<file path="src/rtl/fb_bias_add.sv">
// Per-channel bias add for a MAC frame: (in_data + coef) >>> SHIFT, saturated to 16 bits.
// Optional macro FB_BIAS_RELU_EN clamps negative results to zero before they are registered.
module fb_bias_add #(
  parameter int WIDTH_A = 12,
  parameter int NUM_CH  = 120,
  parameter int ACC_W   = 24,
  parameter int SHIFT   = 4
) (
  input  logic                 clk,
  input  logic                 rst_n,
  input  logic                 start,
  input  logic                 in_valid,
  output logic                 in_ready,
  input  logic [ACC_W-1:0]     in_data,
  output logic [WIDTH_A-1:0]   coef_addr,
  input  logic [15:0]          coef,
  output logic                 out_valid,
  input  logic                 out_ready,
  output logic [15:0]          out_data,
  output logic                 out_last,
  output logic                 busy,
  output logic                 done
);

  localparam int CH_W = (NUM_CH > 1) ? $clog2(NUM_CH) : 1;
  localparam logic [CH_W-1:0] LAST_CH = CH_W'(NUM_CH - 1);
  localparam logic signed [ACC_W:0] SAT_HI = {{(ACC_W-15){1'b0}}, 16'h7FFF};
  localparam logic signed [ACC_W:0] SAT_LO = {{(ACC_W-15){1'b1}}, 16'h8000};

  typedef enum logic [1:0] {
    IDLE = 2'd0,
    RUN  = 2'd1,
    DONE = 2'd2
  } state_t;

  state_t state, state_next;

  logic [CH_W-1:0] ch;
  logic            in_hs;
  logic            out_hs;
  logic            last_ch;
  logic            start_frame;

  logic signed [ACC_W:0] sum;
  logic signed [ACC_W:0] shifted;
  logic [15:0]           sat;
  logic [15:0]           result;

  assign in_hs       = in_valid && in_ready;
  assign out_hs      = out_valid && out_ready;
  assign last_ch     = (ch == LAST_CH);
  assign start_frame = (state == IDLE) && start;
  assign coef_addr   = WIDTH_A'(ch);

  always_ff @(posedge clk or negedge rst_n) begin
    if (!rst_n) begin
      state <= IDLE;
    end else begin
      state <= state_next;
    end
  end

  always_comb begin
    state_next = state;
    busy       = 1'b0;
    done       = 1'b0;
    in_ready   = 1'b0;
    case (state)
      IDLE: begin
        if (start) begin
          state_next = RUN;
        end
      end
      RUN: begin
        busy     = 1'b1;
        in_ready = !out_valid || out_ready;
        if (in_hs && last_ch) begin
          state_next = DONE;
        end
      end
      DONE: begin
        done       = 1'b1;
        state_next = IDLE;
      end
      default: begin
        state_next = IDLE;
      end
    endcase
  end

  // The counter parks on the last channel once the frame ends, so it never exceeds NUM_CH-1.
  always_ff @(posedge clk or negedge rst_n) begin
    if (!rst_n) begin
      ch <= '0;
    end else if (start_frame) begin
      ch <= '0;
    end else if (in_hs && !last_ch) begin
      ch <= ch + 1'b1;
    end
  end

  assign sum     = $signed({in_data[ACC_W-1], in_data}) + $signed({{(ACC_W-15){coef[15]}}, coef});
  assign shifted = sum >>> SHIFT;

  always_comb begin
    sat = shifted[15:0];
    if (shifted > SAT_HI) begin
      sat = 16'h7FFF;
    end else if (shifted < SAT_LO) begin
      sat = 16'h8000;
    end
  end

`ifdef FB_BIAS_RELU_EN
  assign result = sat[15] ? 16'h0000 : sat;
`else
  assign result = sat;
`endif

  // A new input reloads the output stage even while the previous result is leaving.
  always_ff @(posedge clk or negedge rst_n) begin
    if (!rst_n) begin
      out_valid <= 1'b0;
      out_data  <= 16'h0000;
      out_last  <= 1'b0;
    end else if (in_hs) begin
      out_valid <= 1'b1;
      out_data  <= result;
      out_last  <= last_ch;
    end else if (out_hs) begin
      out_valid <= 1'b0;
    end
  end

endmodule

</file>
<file path="config.mk">
export PLATFORM = ihp-sg13g2
export DESIGN_NAME = fb_bias_add
export DESIGN_NICKNAME = d
export VERILOG_FILES = /design/src/rtl/fb_bias_add.sv
export SDC_FILE = /design/constraint.sdc
export NUM_CORES = 1
export LEC_CHECK = 0
export BUFFER_PORTS_ARGS = -buffer_cell sg13g2_buf_2
export CAP_MARGIN = 20
export CORE_UTILIZATION = 39
export CTS_BUF_LIST = sg13g2_buf_8 sg13g2_buf_16
export DETAILED_ROUTE_END_ITERATION = 12
export PLACE_DENSITY = 0.59
export SLEW_MARGIN = 10
export SYNTH_ARGS = -nofsm -noshare
export SYNTH_HDL_FRONTEND = slang
export SYNTH_SLANG_ARGS = --single-unit
</file>
<file path="constraint.sdc">
create_clock -name clk -period 2.8 [get_ports clk]
set_clock_uncertainty 0.15 [all_clocks]
set_input_delay 0.42 -clock clk [delete_from_list [all_inputs] [get_ports clk]]
set_output_delay 0.42 -clock clk [all_outputs]
set_load 0.02 [all_outputs]
</file>
=== Word-level counts from Yosys, hierarchy flattened ===
Index checks and enable logic that the tools add are counted.

* Flip-flop bits (word level): 27
* Bits of input ports: 45
* Output and inout bits: 33
* Logic and storage cells: 38

* Add/subtract/negate cells: 2
* Order comparisons: 2
* Equality and inequality tests: 5
* Mux-type cells: 12
* Reduce and logical (&&, ||, !) cells: 12

{| class="wikitable"
|+ Operators with widths
! operator !! number
|-
| $mux W16 || 2
|-
| $add A24 B16 Y25 || 1
|-
| $gt A21 B16 Y1 const B || 1
|-
| $lt A21 B16 Y1 const B || 1
|-
| $mux W7 || 2
|-
| $add A7 B1 Y7 const B || 1
|-
| $eq A7 B7 Y1 const B || 1
|-
| $logic_and A1 B1 Y1 || 5
|-
| $mux W1 || 5
|-
| $mux W2 || 2
|-
| $ne A2 B2 Y1 const B || 2
|-
| $pmux W2 S2 || 1
|-
| $reduce_bool A2 Y1 || 2
|-
| $eq A2 B1 Y1 const B || 1
|-
| $eq A2 B2 Y1 const B || 1
|-
| $logic_not A1 Y1 || 2
|-
| $logic_not A2 Y1 || 1
|-
| $reduce_and A2 Y1 || 1
|-
| $logic_or A1 B1 Y1 || 1
|}

=== Logic depth before layout (Yosys ltp) ===
Gate-level depths: netlist of run 1.

* Depth in word-level cells: 7
* Mapped depth: 14
* Mapped depth without buffers: 10

=== Worst setup path before layout of run 1 ===
No wires, ideal clock.

* Kind: input to register
* Start: in in_data[13]
* End: reg out_data[10]
* Library setup time: 0.128 ns
* Arrival: 1.951 ns
* Data required time: 2.522 ns
* Setup slack: 0.571 ns
* Cell stages on the path: 14
* Buffers on the path: 4
* Cell sequence: buf_2 nor3_1 nor4_1 nor4_1 or3_1 buf_4 nor3_1 nor4_1 nand4_1 nor4_2 or2_1 buf_2 buf_4 a22oi_1

* Longest elaborated chain between the ends: 4
* Elaborated cells on any way between the ends: 5
* Those cells by class: 1 x add/sub; 2 x order compare; 2 x mux

{| class="wikitable"
|+ Ends and longest elaborated chain
! element !! line !! text
|-
| from (decl) || 14 || <nowiki>input logic [ACC_W-1:0] in_data,</nowiki>
|-
| $add A24 B16 Y25 (*) || 102 || <nowiki>assign sum = $signed({in_data[ACC_W-1], in_data}) + $signed({{(ACC_W-15){coef[15]}}, coef});</nowiki>
|-
| $lt A21 B16 Y1 || 109 || <nowiki>end else if (shifted < SAT_LO) begin</nowiki>
|-
| $mux W16 || 109 ||
|-
| $mux W16 (*) || 107 || <nowiki>if (shifted > SAT_HI) begin</nowiki>
|-
| to (signal assigned) || 128 || <nowiki>out_data <= result;</nowiki>
|-
| to (decl) || 19 || <nowiki>output logic [15:0] out_data,</nowiki>
|}

Every way passes the cells marked *; elsewhere a longest branch is shown, timed or not.
A chain may end at the register's enable or synchronous reset.

=== Worst setup path after layout of run 1 ===
* Start: in coef[10]
* End: reg out_data[10]

* Longest elaborated chain between the ends: 4
* Elaborated cells on any way between the ends: 5
* Those cells by class: 1 x add/sub; 2 x order compare; 2 x mux

{| class="wikitable"
|+ Ends and longest elaborated chain
! element !! line !! text
|-
| from (decl) || 16 || <nowiki>input logic [15:0] coef,</nowiki>
|-
| $add A24 B16 Y25 (*) || 102 ||
|-
| $lt A21 B16 Y1 || 109 ||
|-
| $mux W16 || 109 ||
|-
| $mux W16 (*) || 107 ||
|}

Marks and branches as above.

==> results.sh, run 1 <==
export IMPL_die_y_um=146
export IMPL_cts_buffer_depth=2
export IMPL_worstRegToRegCells=8
export IMPL_drv_fanout=0
export IMPL_core_area_um2=11700
export IMPL_yosysTopAreaCell="dfrbpq_1"
export IMPL_cts_setup_buffers=0
export IMPL_vias_per_cell=6.21
export IMPL_powerDensity_nw_per_um2=245
export IMPL_setup_ws_ns=0.265
export IMPL_grt_pass1_wl_um=17400
export IMPL_status="complete, no violations"
export IMPL_crit_start="coef[10]"
export IMPL_timing_setup_tns_ns=0
export IMPL_synth_distinct_cells=39
export IMPL_fin_nets=494
export IMPL_wire_per_inst_um=23.8
export IMPL_cts_num_sinks=27
export IMPL_n_antenna_cell=0
export IMPL_avgSynthCellArea_um2=13.1
export IMPL_finalNonFillerCells=448
export IMPL_antenna_found_initial=0
export IMPL_finalCritPeriodShare_pct=90.6
export IMPL_cp_arrival_ns=2.40
export IMPL_ys_seq_area_share_pct=27.6
export IMPL_num_tap_cells=0
export IMPL_drtAntennaViolNets=0
export IMPL_placedCellCount=442
export IMPL_start_util_pct=41.0
export IMPL_hpwl_um=8880
export IMPL_port_buffer_count=72
export IMPL_r2r_slack_ns=1.15
export IMPL_synth_flop_cell="dfrbpq_1"
export IMPL_syn_to_final_growth_pct=14.3
export IMPL_cap_violations=0
export IMPL_synth_cells=366
export IMPL_drive_gt1_share_pct=19.9
export IMPL_setup_violations=0
export IMPL_power_leakage_nw=409
export IMPL_endpoint_kind="flip-flop"
export IMPL_rr_startpoint="state[1]$_DFFE_PN0P_"
export IMPL_place_congestion=0.514
export IMPL_die_area_um2=21300
export IMPL_clkTransAtPathRegs_ns=0.03
export IMPL_cts_tree="done"
export IMPL_vias=2784
export IMPL_die_w_um=146
export IMPL_numCtsBuffers=5
export IMPL_synth_common_cells="39 x o21ai_1, 33 x nor2_1, 27 x dfrbpq_1"
export IMPL_dpl_worst_slack_ns=0.101
export IMPL_synthMostInstantiatedCell="o21ai_1"
export IMPL_drt_iter0_drc=210
export IMPL_drt_pass1_iter_count=4
export IMPL_postLayoutCoreUtil_pct=46.9
export IMPL_final_max_slew_viol_count=0
export IMPL_fmax_ghz=0.394
export IMPL_ys_ff_latch=27
export IMPL_rsz0062_at_grt="no"
export IMPL_r2r_end="ch[6]$_DFFE_PN0P_"
export IMPL_fp_row_count=28
export IMPL_grt_util_all_layers_pct=6.86
export IMPL_ios=78
export IMPL_grt_ovfl_total=0
export IMPL_h_tree_depth=2
export IMPL_cts_root_buf="buf_8"
export IMPL_cts_resized=0
export IMPL_yosysTopAreaCellShare_pct=27.6
export IMPL_path_class="input port to flip-flop"
export IMPL_crit_path_start_kind="input port"
export IMPL_drc=0
export IMPL_ys_top_cells_by_area="dfrbpq_1 28%, o21ai_1 7.4%, xnor2_1 5.8%"
export IMPL_grt_max_degree=9
export IMPL_ctsHoldBuffers=0
export IMPL_worstSkewPairLatency_ns=0.14
export IMPL_hold_viol=0
export IMPL_grt_pass1_vias=2850
export IMPL_synth_area_um2=4790
export IMPL_yosys_warnings=1
export IMPL_critPathMaxFanout=8
export IMPL_crit_required_ns=2.67
export IMPL_totalWireLength_um=10700
export IMPL_fin_crit_ns=2.54
export IMPL_max_slew_margin_pct=86.0
export IMPL_hold_path_class="flip-flop to flip-flop"
export IMPL_tightest_slew_ns=0.351
export IMPL_ir_drop_v=0.00407
export IMPL_crit_path_end="out_data[10]$_DFFE_PN0P_"
-- final cells by class --
cell class,instances,area [µm²]
inverters,26,142
tie cells,5,36.3
fillers,746,6210
multi-input cells,291,3030
clock inverters,1,5.44
flip-flops and latches,27,1320
repair buffers,93,822
clock buffers,5,118
-- worst min-delay path by stage --
stage,startpoint,end,slack [ns],cells past startpoint
after floorplan,state[0]$_DFFE_PN0P_,state[0]$_DFFE_PN0P_,0.17,2
after global placement,out_data[9]$_DFFE_PN0P_,out_data[9]$_DFFE_PN0P_,0.14,2
after detailed placement,out_data[1]$_DFFE_PN0P_,out_data[1]$_DFFE_PN0P_,0.14,2
after CTS,out_data[1]$_DFFE_PN0P_,out_data[1]$_DFFE_PN0P_,0.15,2
after global routing,out_data[1]$_DFFE_PN0P_,out_data[1]$_DFFE_PN0P_,0.16,2
final,out_data[1]$_DFFE_PN0P_,out_data[1]$_DFFE_PN0P_,0.15,2
-- placed cells by master (no fill, tap or decap), types with 16 or more instances in the layout --
cell type and instances:
buf_1 20, buf_2 72, dfrbpq_1 27, inv_1 27, a21oi_1 21, a21o_1 16, nor2_1 33, nor3_1 21
xnor2_1 19, o21ai_1 39
-- registers in the layout, summed over array words and instances (netlist names) --
signal,flops
ch,7
out_last,1
out_valid,1
out_data,16
state,2
-- kinds of logic (layout without fill, tap and decap cells) --
logic type	after synthesis	count (layout)	share of synthesized area [%]
other cells	1	5	0.151
buf+inv	47	125	9.05
flops	27	27	27.6
xor+xnor	32	32	9.69
compound gates	98	98	21.1
simple gates	159	159	31.5
mux	2	2	0.833
-- report_power, final --
part | switching (mW) | internal [mW]
clock | 0.0880 | 0.133
combinational | 0.255 | 0.181
sequential | 0.0439 | 0.639
total | 0.387 | 0.953
-- routing by layer --
layer	share of wire [%]	wire length (µm)	GRT usage, %	up-vias
Metal1	-	-	-	1473
Metal2	53	5670	17.6	1249
Metal3	43	4610	10.5	62
Metal4	3.6	388	0.303	0
Metal5	0	0	0	-
-- worst max-delay path, cell delays in order --
cell and delay, ns:
buf_2 0.08, buf_1 0.13, o21ai_1 0.10, and3_1 0.11, o21ai_1 0.15, nand4_1 0.18
o21ai_1 0.17, nand2_2 0.15, a221oi_1 0.25, and4_2 0.30, buf_1 0.20, o21ai_1 0.10
a22oi_1 0.08
-- metrics by stage --
stage,power (mW),hold slack [ns],area (µm²)
finish,1.34,0.147,5480
global route,1.42,0.164,5480
CTS,1.35,0.149,5470
detailed placement,1.13,0.139,5350
global placement,1.12,0.137,5350
floorplan,0.960,0.171,4820
No activity file was read; power rests on OpenSTA's default activity.
==> run 2: changes to the inputs <==
--- a/config.mk
+++ b/config.mk
@@ -7,6 +7,7 @@
 export LEC_CHECK = 0
 export BUFFER_PORTS_ARGS = -buffer_cell sg13g2_buf_2
 export CAP_MARGIN = 20
+export CORE_ASPECT_RATIO = 1.1
 export CORE_UTILIZATION = 39
 export CTS_BUF_LIST = sg13g2_buf_8 sg13g2_buf_16
 export DETAILED_ROUTE_END_ITERATION = 12
==> run 2 against run 1 <==
Effect of this change:
- final cell count rose by 0.22%
- setup slack got worse by 0.036 ns
- worst hold slack about the same
- critical path type unchanged
- critical path depth grew 1
- via count fell by 0.90%
- sequential share of layout area about the same
==> results.sh, run 2 (synthesis results as in run 1) <==
export IMPL_status="complete, no violations"
export IMPL_h_tree_depth=2
export IMPL_whs_path_depth=2
export IMPL_timing_setup_tns_ns=0
export IMPL_top_regs="out_data x16, ch x7, state x2"
export IMPL_cp_arrival_ns=2.44
export IMPL_numCtsBuffers=5
export IMPL_top_register="out_data"
export IMPL_critPathMaxFanout=8
export IMPL_wl_metal2_um=6040
export IMPL_n_antenna_cell=0
export IMPL_ios=78
export IMPL_largest_reg_flops=16
export IMPL_rsz0062_at_grt="no"
export IMPL_power_leakage_nw=425
export IMPL_cts_buffer_depth=2
export IMPL_totalWireLength_um=10700
export IMPL_place_congestion=0.490
export IMPL_fp_row_count=30
export IMPL_grt_max_degree=9
export IMPL_fmax_ghz=0.389
export IMPL_finalInstanceArea_um2=5470
export IMPL_num_tap_cells=0
export IMPL_wire_per_inst_um=23.8
export IMPL_drive_gt1_share_pct=20.0
export IMPL_die_area_um2=21300
export IMPL_syn_to_final_growth_pct=14.2
export IMPL_setup_violations=0
export IMPL_postLayoutCoreUtil_pct=45.9
export IMPL_drc=0
export IMPL_rr_startpoint="state[1]$_DFFE_PN0P_"
export IMPL_final_cell_mix="75 x buf_2, 39 x o21ai_1, 33 x nor2_1"
export IMPL_crit_required_ns=2.66
export IMPL_final_max_slew_viol_count=0
export IMPL_drtAntennaViolNets=0
export IMPL_drt_iter0_drc=190
export IMPL_fin_crit_ns=2.57
export IMPL_max_slew_margin_pct=85.7
export IMPL_min_to="out_data[11]$_DFFE_PN0P_"
export IMPL_fin_nets=495
export IMPL_drt_pass1_iter_count=4
export IMPL_start_util_pct=40.2
export IMPL_hold_path_class="flip-flop to flip-flop"
export IMPL_grt_util_all_layers_pct=6.91
export IMPL_crit_path_start_kind="input port"
export IMPL_port_buffer_count=72
export IMPL_cap_violations=0
export IMPL_endpoint_kind="flip-flop"
export IMPL_die_w_um=141
export IMPL_wl_metal3_um=4370
export IMPL_r2r_end="out_data[4]$_DFFE_PN0P_"
export IMPL_worstRegToRegCells=8
export IMPL_cts_root_buf="buf_8"
export IMPL_hold_start="out_data[11]$_DFFE_PN0P_"
export IMPL_r2r_slack_ns=1.11
export IMPL_grt_pass1_vias=2824
export IMPL_grt_ovfl_total=0
export IMPL_hold_viol=0
export IMPL_vias_per_cell=6.14
export IMPL_die_y_um=151
export IMPL_ctsHoldBuffers=0
export IMPL_cts_resized=0
export IMPL_fillCellCount=751
export IMPL_grt_pass1_wl_um=17300
export IMPL_antenna_found_initial=0
export IMPL_drv_fanout=0
export IMPL_clkTransAtPathRegs_ns=0.03
export IMPL_cts_num_sinks=27
export IMPL_core_area_um2=11900
export IMPL_powerDensity_nw_per_um2=244
export IMPL_cts_tree="done"
export IMPL_finalCritPeriodShare_pct=91.8
export IMPL_ir_drop_v=0.00534
export IMPL_tightest_slew_ns=0.359
export IMPL_worstSkewPairLatency_ns=0.14
export IMPL_final_common_cell="buf_2"
export IMPL_hpwl_um=9130
export IMPL_vias=2759
export IMPL_wl_metal4_um=296
export IMPL_postPlaceCellArea_um2=5350
export IMPL_cts_setup_buffers=0
export IMPL_path_class="input port to flip-flop"
==> run 2: cell count changes in the layout (fill, tap and decap cells not counted), sizes merged <==
cell  change
buf       +1
==> run 2: worst max path at each step <==
stage | cells past startpoint | slack, ns | endpoint | start
2_1_floorplan | 14 | 0.57 | out_data[10]$_DFFE_PN0P_ | in_data[13]
3_3_place_gp | 14 | 0.12 | out_data[1]$_DFFE_PN0P_ | in_data[12]
3_5_place_dp | 14 | 0.08 | out_data[4]$_DFFE_PN0P_ | in_data[12]
4_1_cts | 14 | 0.24 | out_data[4]$_DFFE_PN0P_ | in_data[12]
5_1_grt | 14 | 0.05 | out_data[4]$_DFFE_PN0P_ | in_data[12]
6_report | 14 | 0.23 | out_data[4]$_DFFE_PN0P_ | in_data[12]
==> run 2: routing by layer <==
| layer | up-vias | GRT usage [%] | share of wire [%] |
|---|---|---|---|
| Metal5 | - | 0 | 0 |
| Metal3 | 46 | 9.92 | 41 |
| Metal2 | 1238 | 18.6 | 56 |
| Metal1 | 1475 | - | - |
| Metal4 | 0 | 0 | 2.8 |
==> run 2: power breakdown <==
group,internal (mW),total [mW],switching (mW)
Clock,0.133,0.217,0.0836
Combinational,0.180,0.437,0.258
Sequential,0.639,0.681,0.0419
Total,0.952,1.34,0.383
==> run 2: metrics by stage <==
stage	hold WS (ns)	worst slack (ns)	std cells	power, mW
after floorplan	0.171	0.571	370	0.960
after global placement	0.142	0.115	443	1.12
after detailed placement	0.141	0.0817	443	1.13
after CTS	0.151	0.235	449	1.35
after global routing	0.161	0.0462	449	1.41
final	0.147	0.229	449	1.34
==> run 2: cell type report <==
type                            instances  area, µm²  share of cell area, %
Clock buffer                            5        118                   2.16
Clock inverter                          1       5.44                 0.0995
Inverter                               26        142                   2.59
Multi-Input combinational cell        291       3030                   55.4
Sequential cell                        27       1320                   24.2
Tie cell                                5       36.3                  0.663
Timing Repair Buffer                   94        818                   15.0
==> run 2: critical path: stages <==
cell and delay, ns:
buf_2 0.08, buf_1 0.14, nor3_1 0.06, nor4_1 0.24, nor4_1 0.09, or3_1 0.24, buf_1 0.16, o21ai_1 0.07
and3_1 0.16, nand4_1 0.15, nor4_2 0.22, or2_1 0.18, buf_2 0.15, a22oi_1 0.07
==> run 3: changes to the inputs <==
--- a/config.mk
+++ b/config.mk
@@ -12,6 +12,7 @@
 export CTS_BUF_LIST = sg13g2_buf_8 sg13g2_buf_16
 export DETAILED_ROUTE_END_ITERATION = 12
 export PLACE_DENSITY = 0.59
+export RECOVER_POWER = 50
 export SLEW_MARGIN = 10
 export SYNTH_ARGS = -nofsm -noshare
 export SYNTH_HDL_FRONTEND = slang
==> run 3 against run 2 <==
Effect of this change:
- combinational power fell by 3%
- largest power group unchanged
- routed wire length fell by 0.19%
- sequential share of layout area rose by 0.12 points
- via count rose by 0.18%
- critical path type unchanged
- largest cell class unchanged
- total power fell by 0.75%
==> results.sh, run 3 (synthesis results as in run 1) <==
export IMPL_switching_power_uw=383
export IMPL_fp_row_count=30
export IMPL_drt_iter0_drc=206
export IMPL_path_buf_inv=4
export IMPL_cp_arrival_ns=2.43
export IMPL_port_buffer_count=72
export IMPL_hpwl_um=9130
export IMPL_drive_gt1_share_pct=16.7
export IMPL_p_int_uw=941
export IMPL_ios=78
export IMPL_ctsHoldBuffers=0
export IMPL_crit_required_ns=2.67
export IMPL_cts_setup_buffers=0
export IMPL_grt_pass1_wl_um=17300
export IMPL_cpLargestDelayFamily="simple AND/OR/NAND/NOR gates"
export IMPL_cts_tree="done"
export IMPL_finalNonFillerCells=449
export IMPL_crit_slowest_cell="nor4_1"
export IMPL_fmax_ghz=0.390
export IMPL_vias_per_cell=6.16
export IMPL_place_congestion=0.490
export IMPL_max_stage_delay_ns=0.24
export IMPL_setup_ws_ns=0.234
export IMPL_grt_pass1_vias=2824
export IMPL_final_common_cell="buf_2"
export IMPL_p_seq_share_pct=51.3
export IMPL_p_sw_share_pct=28.9
export IMPL_powerDensity_nw_per_um2=243
export IMPL_cts_resized=0
export IMPL_dpl_worst_slack_ns=0.0817
export IMPL_path_class="input port to flip-flop"
export IMPL_n_antenna_cell=0
export IMPL_cts_root_buf="buf_8"
export IMPL_wl_metal2_um=6060
export IMPL_hold_viol=0
export IMPL_crit_path_start_kind="input port"
export IMPL_num_tap_cells=0
export IMPL_endpoint_kind="flip-flop"
export IMPL_top_regs="out_data x16, ch x7, state x2"
export IMPL_timing_setup_tns_ns=0
export IMPL_finalCritPeriodShare_pct=91.6
export IMPL_rsz0062_at_grt="no"
export IMPL_final_cell_mix="60 x buf_2, 39 x o21ai_1, 34 x buf_1"
export IMPL_core_area_um2=11900
export IMPL_ir_drop_v=0.00534
export IMPL_fin_crit_ns=2.57
export IMPL_syn_to_final_growth_pct=13.6
export IMPL_clkTransAtPathRegs_ns=0.03
export IMPL_critPathMaxFanout=8
export IMPL_setup_violations=0
export IMPL_top_register="out_data"
export IMPL_crit_chain="buf_2 -> buf_1 -> nor3_1 -> nor4_1 -> nor4_1 -> or3_1 -> buf_1 -> o21ai_1 -> and3_1 -> nand4_1 -> nor4_2 -> or2_1 -> buf_2 -> a22oi_1"
export IMPL_die_w_um=141
export IMPL_vias=2764
export IMPL_drt_pass1_iter_count=5
export IMPL_cts_buffer_depth=2
export IMPL_totalWireLength_um=10700
export IMPL_worstSkewPairLatency_ns=0.14
export IMPL_die_area_um2=21300
export IMPL_grt_util_all_layers_pct=6.91
export IMPL_wl_metal3_um=4350
export IMPL_h_tree_depth=2
export IMPL_status="complete, no violations"
export IMPL_total_power_mw=1.32
export IMPL_largest_reg_flops=16
export IMPL_comb_power_share_pct=32.1
export IMPL_grt_max_degree=9
export IMPL_hold_path_class="flip-flop to flip-flop"
export IMPL_die_y_um=151
export IMPL_start_util_pct=40.2
export IMPL_drtAntennaViolNets=0
export IMPL_clockPowerShare_pct=16.6
export IMPL_cap_violations=0
export IMPL_drv_fanout=0
export IMPL_wire_per_inst_um=23.8
export IMPL_fin_nets=495
export IMPL_power_leakage_nw=425
export IMPL_cts_num_sinks=27
export IMPL_numCtsBuffers=5
export IMPL_wl_metal4_um=269
export IMPL_tightest_slew_ns=0.359
export IMPL_final_max_slew_viol_count=0
export IMPL_grt_ovfl_total=0
export IMPL_antenna_found_initial=0
export IMPL_placedCellCount=443
export IMPL_max_slew_margin_pct=85.7
export IMPL_drc=0
-- run 3: worst paths after layout --
path                       slack, ns                       end                startpoint  depth (start not counted)
hold / removal                  0.15  out_data[11]$_DFFE_PN0P_  out_data[11]$_DFFE_PN0P_                          2
max in group asynchronous       1.83      state[1]$_DFFE_PN0P_                     rst_n                          2
setup / recovery                0.23   out_data[4]$_DFFE_PN0P_               in_data[12]                         14
min in group asynchronous       0.39         ch[1]$_DFFE_PN0P_                     rst_n                          1
hold reg to reg                 0.15  out_data[11]$_DFFE_PN0P_  out_data[11]$_DFFE_PN0P_                          2
setup reg to reg                1.11   out_data[4]$_DFFE_PN0P_      state[1]$_DFFE_PN0P_                          8
-- run 3: area by class of cell --
cell class | instances | area [µm²]
inverter | 26 | 142
tie | 5 | 36.3
clock buffer | 5 | 118
sequential | 27 | 1320
timing repair buffer | 94 | 791
fill | 757 | 6480
clock inverter | 1 | 5.44
multi-input combinational | 291 | 3030
-- run 3: power groups by stage --
stage	Sequential [mW]	Clock (mW)	Combinational (mW)
final	0.680	0.220	0.425
after detailed placement	0.687	0	0.438
after global routing	0.692	0.238	0.474
after global placement	0.684	0	0.437
after CTS	0.683	0.223	0.440
after floorplan	0.730	0	0.230
-- run 3: per-stage QoR --
step	utilization, %	hold WS [ns]	cell area (µm²)
final	45.7	0.145	5440
after global routing	45.7	0.159	5440
after CTS	45.9	0.151	5470
after detailed placement	44.9	0.141	5350
after global placement	44.9	0.142	5350
after floorplan	-	0.171	4820
-- run 3: metal layers --
metal | up-vias | GRT usage [%] | part of all wire [%]
Metal1 | 1473 | - | -
Metal2 | 1229 | 18.6 | 57
Metal4 | 4 | 0 | 2.5
Metal5 | - | 0 | 0.094
Metal3 | 58 | 9.92 | 41
-- run 3: worst min-delay path, cell delays in order (launching register included) --
cell,delay [ns]
dfrbpq_1,0.17
inv_1,0.03
a22oi_1,0.05
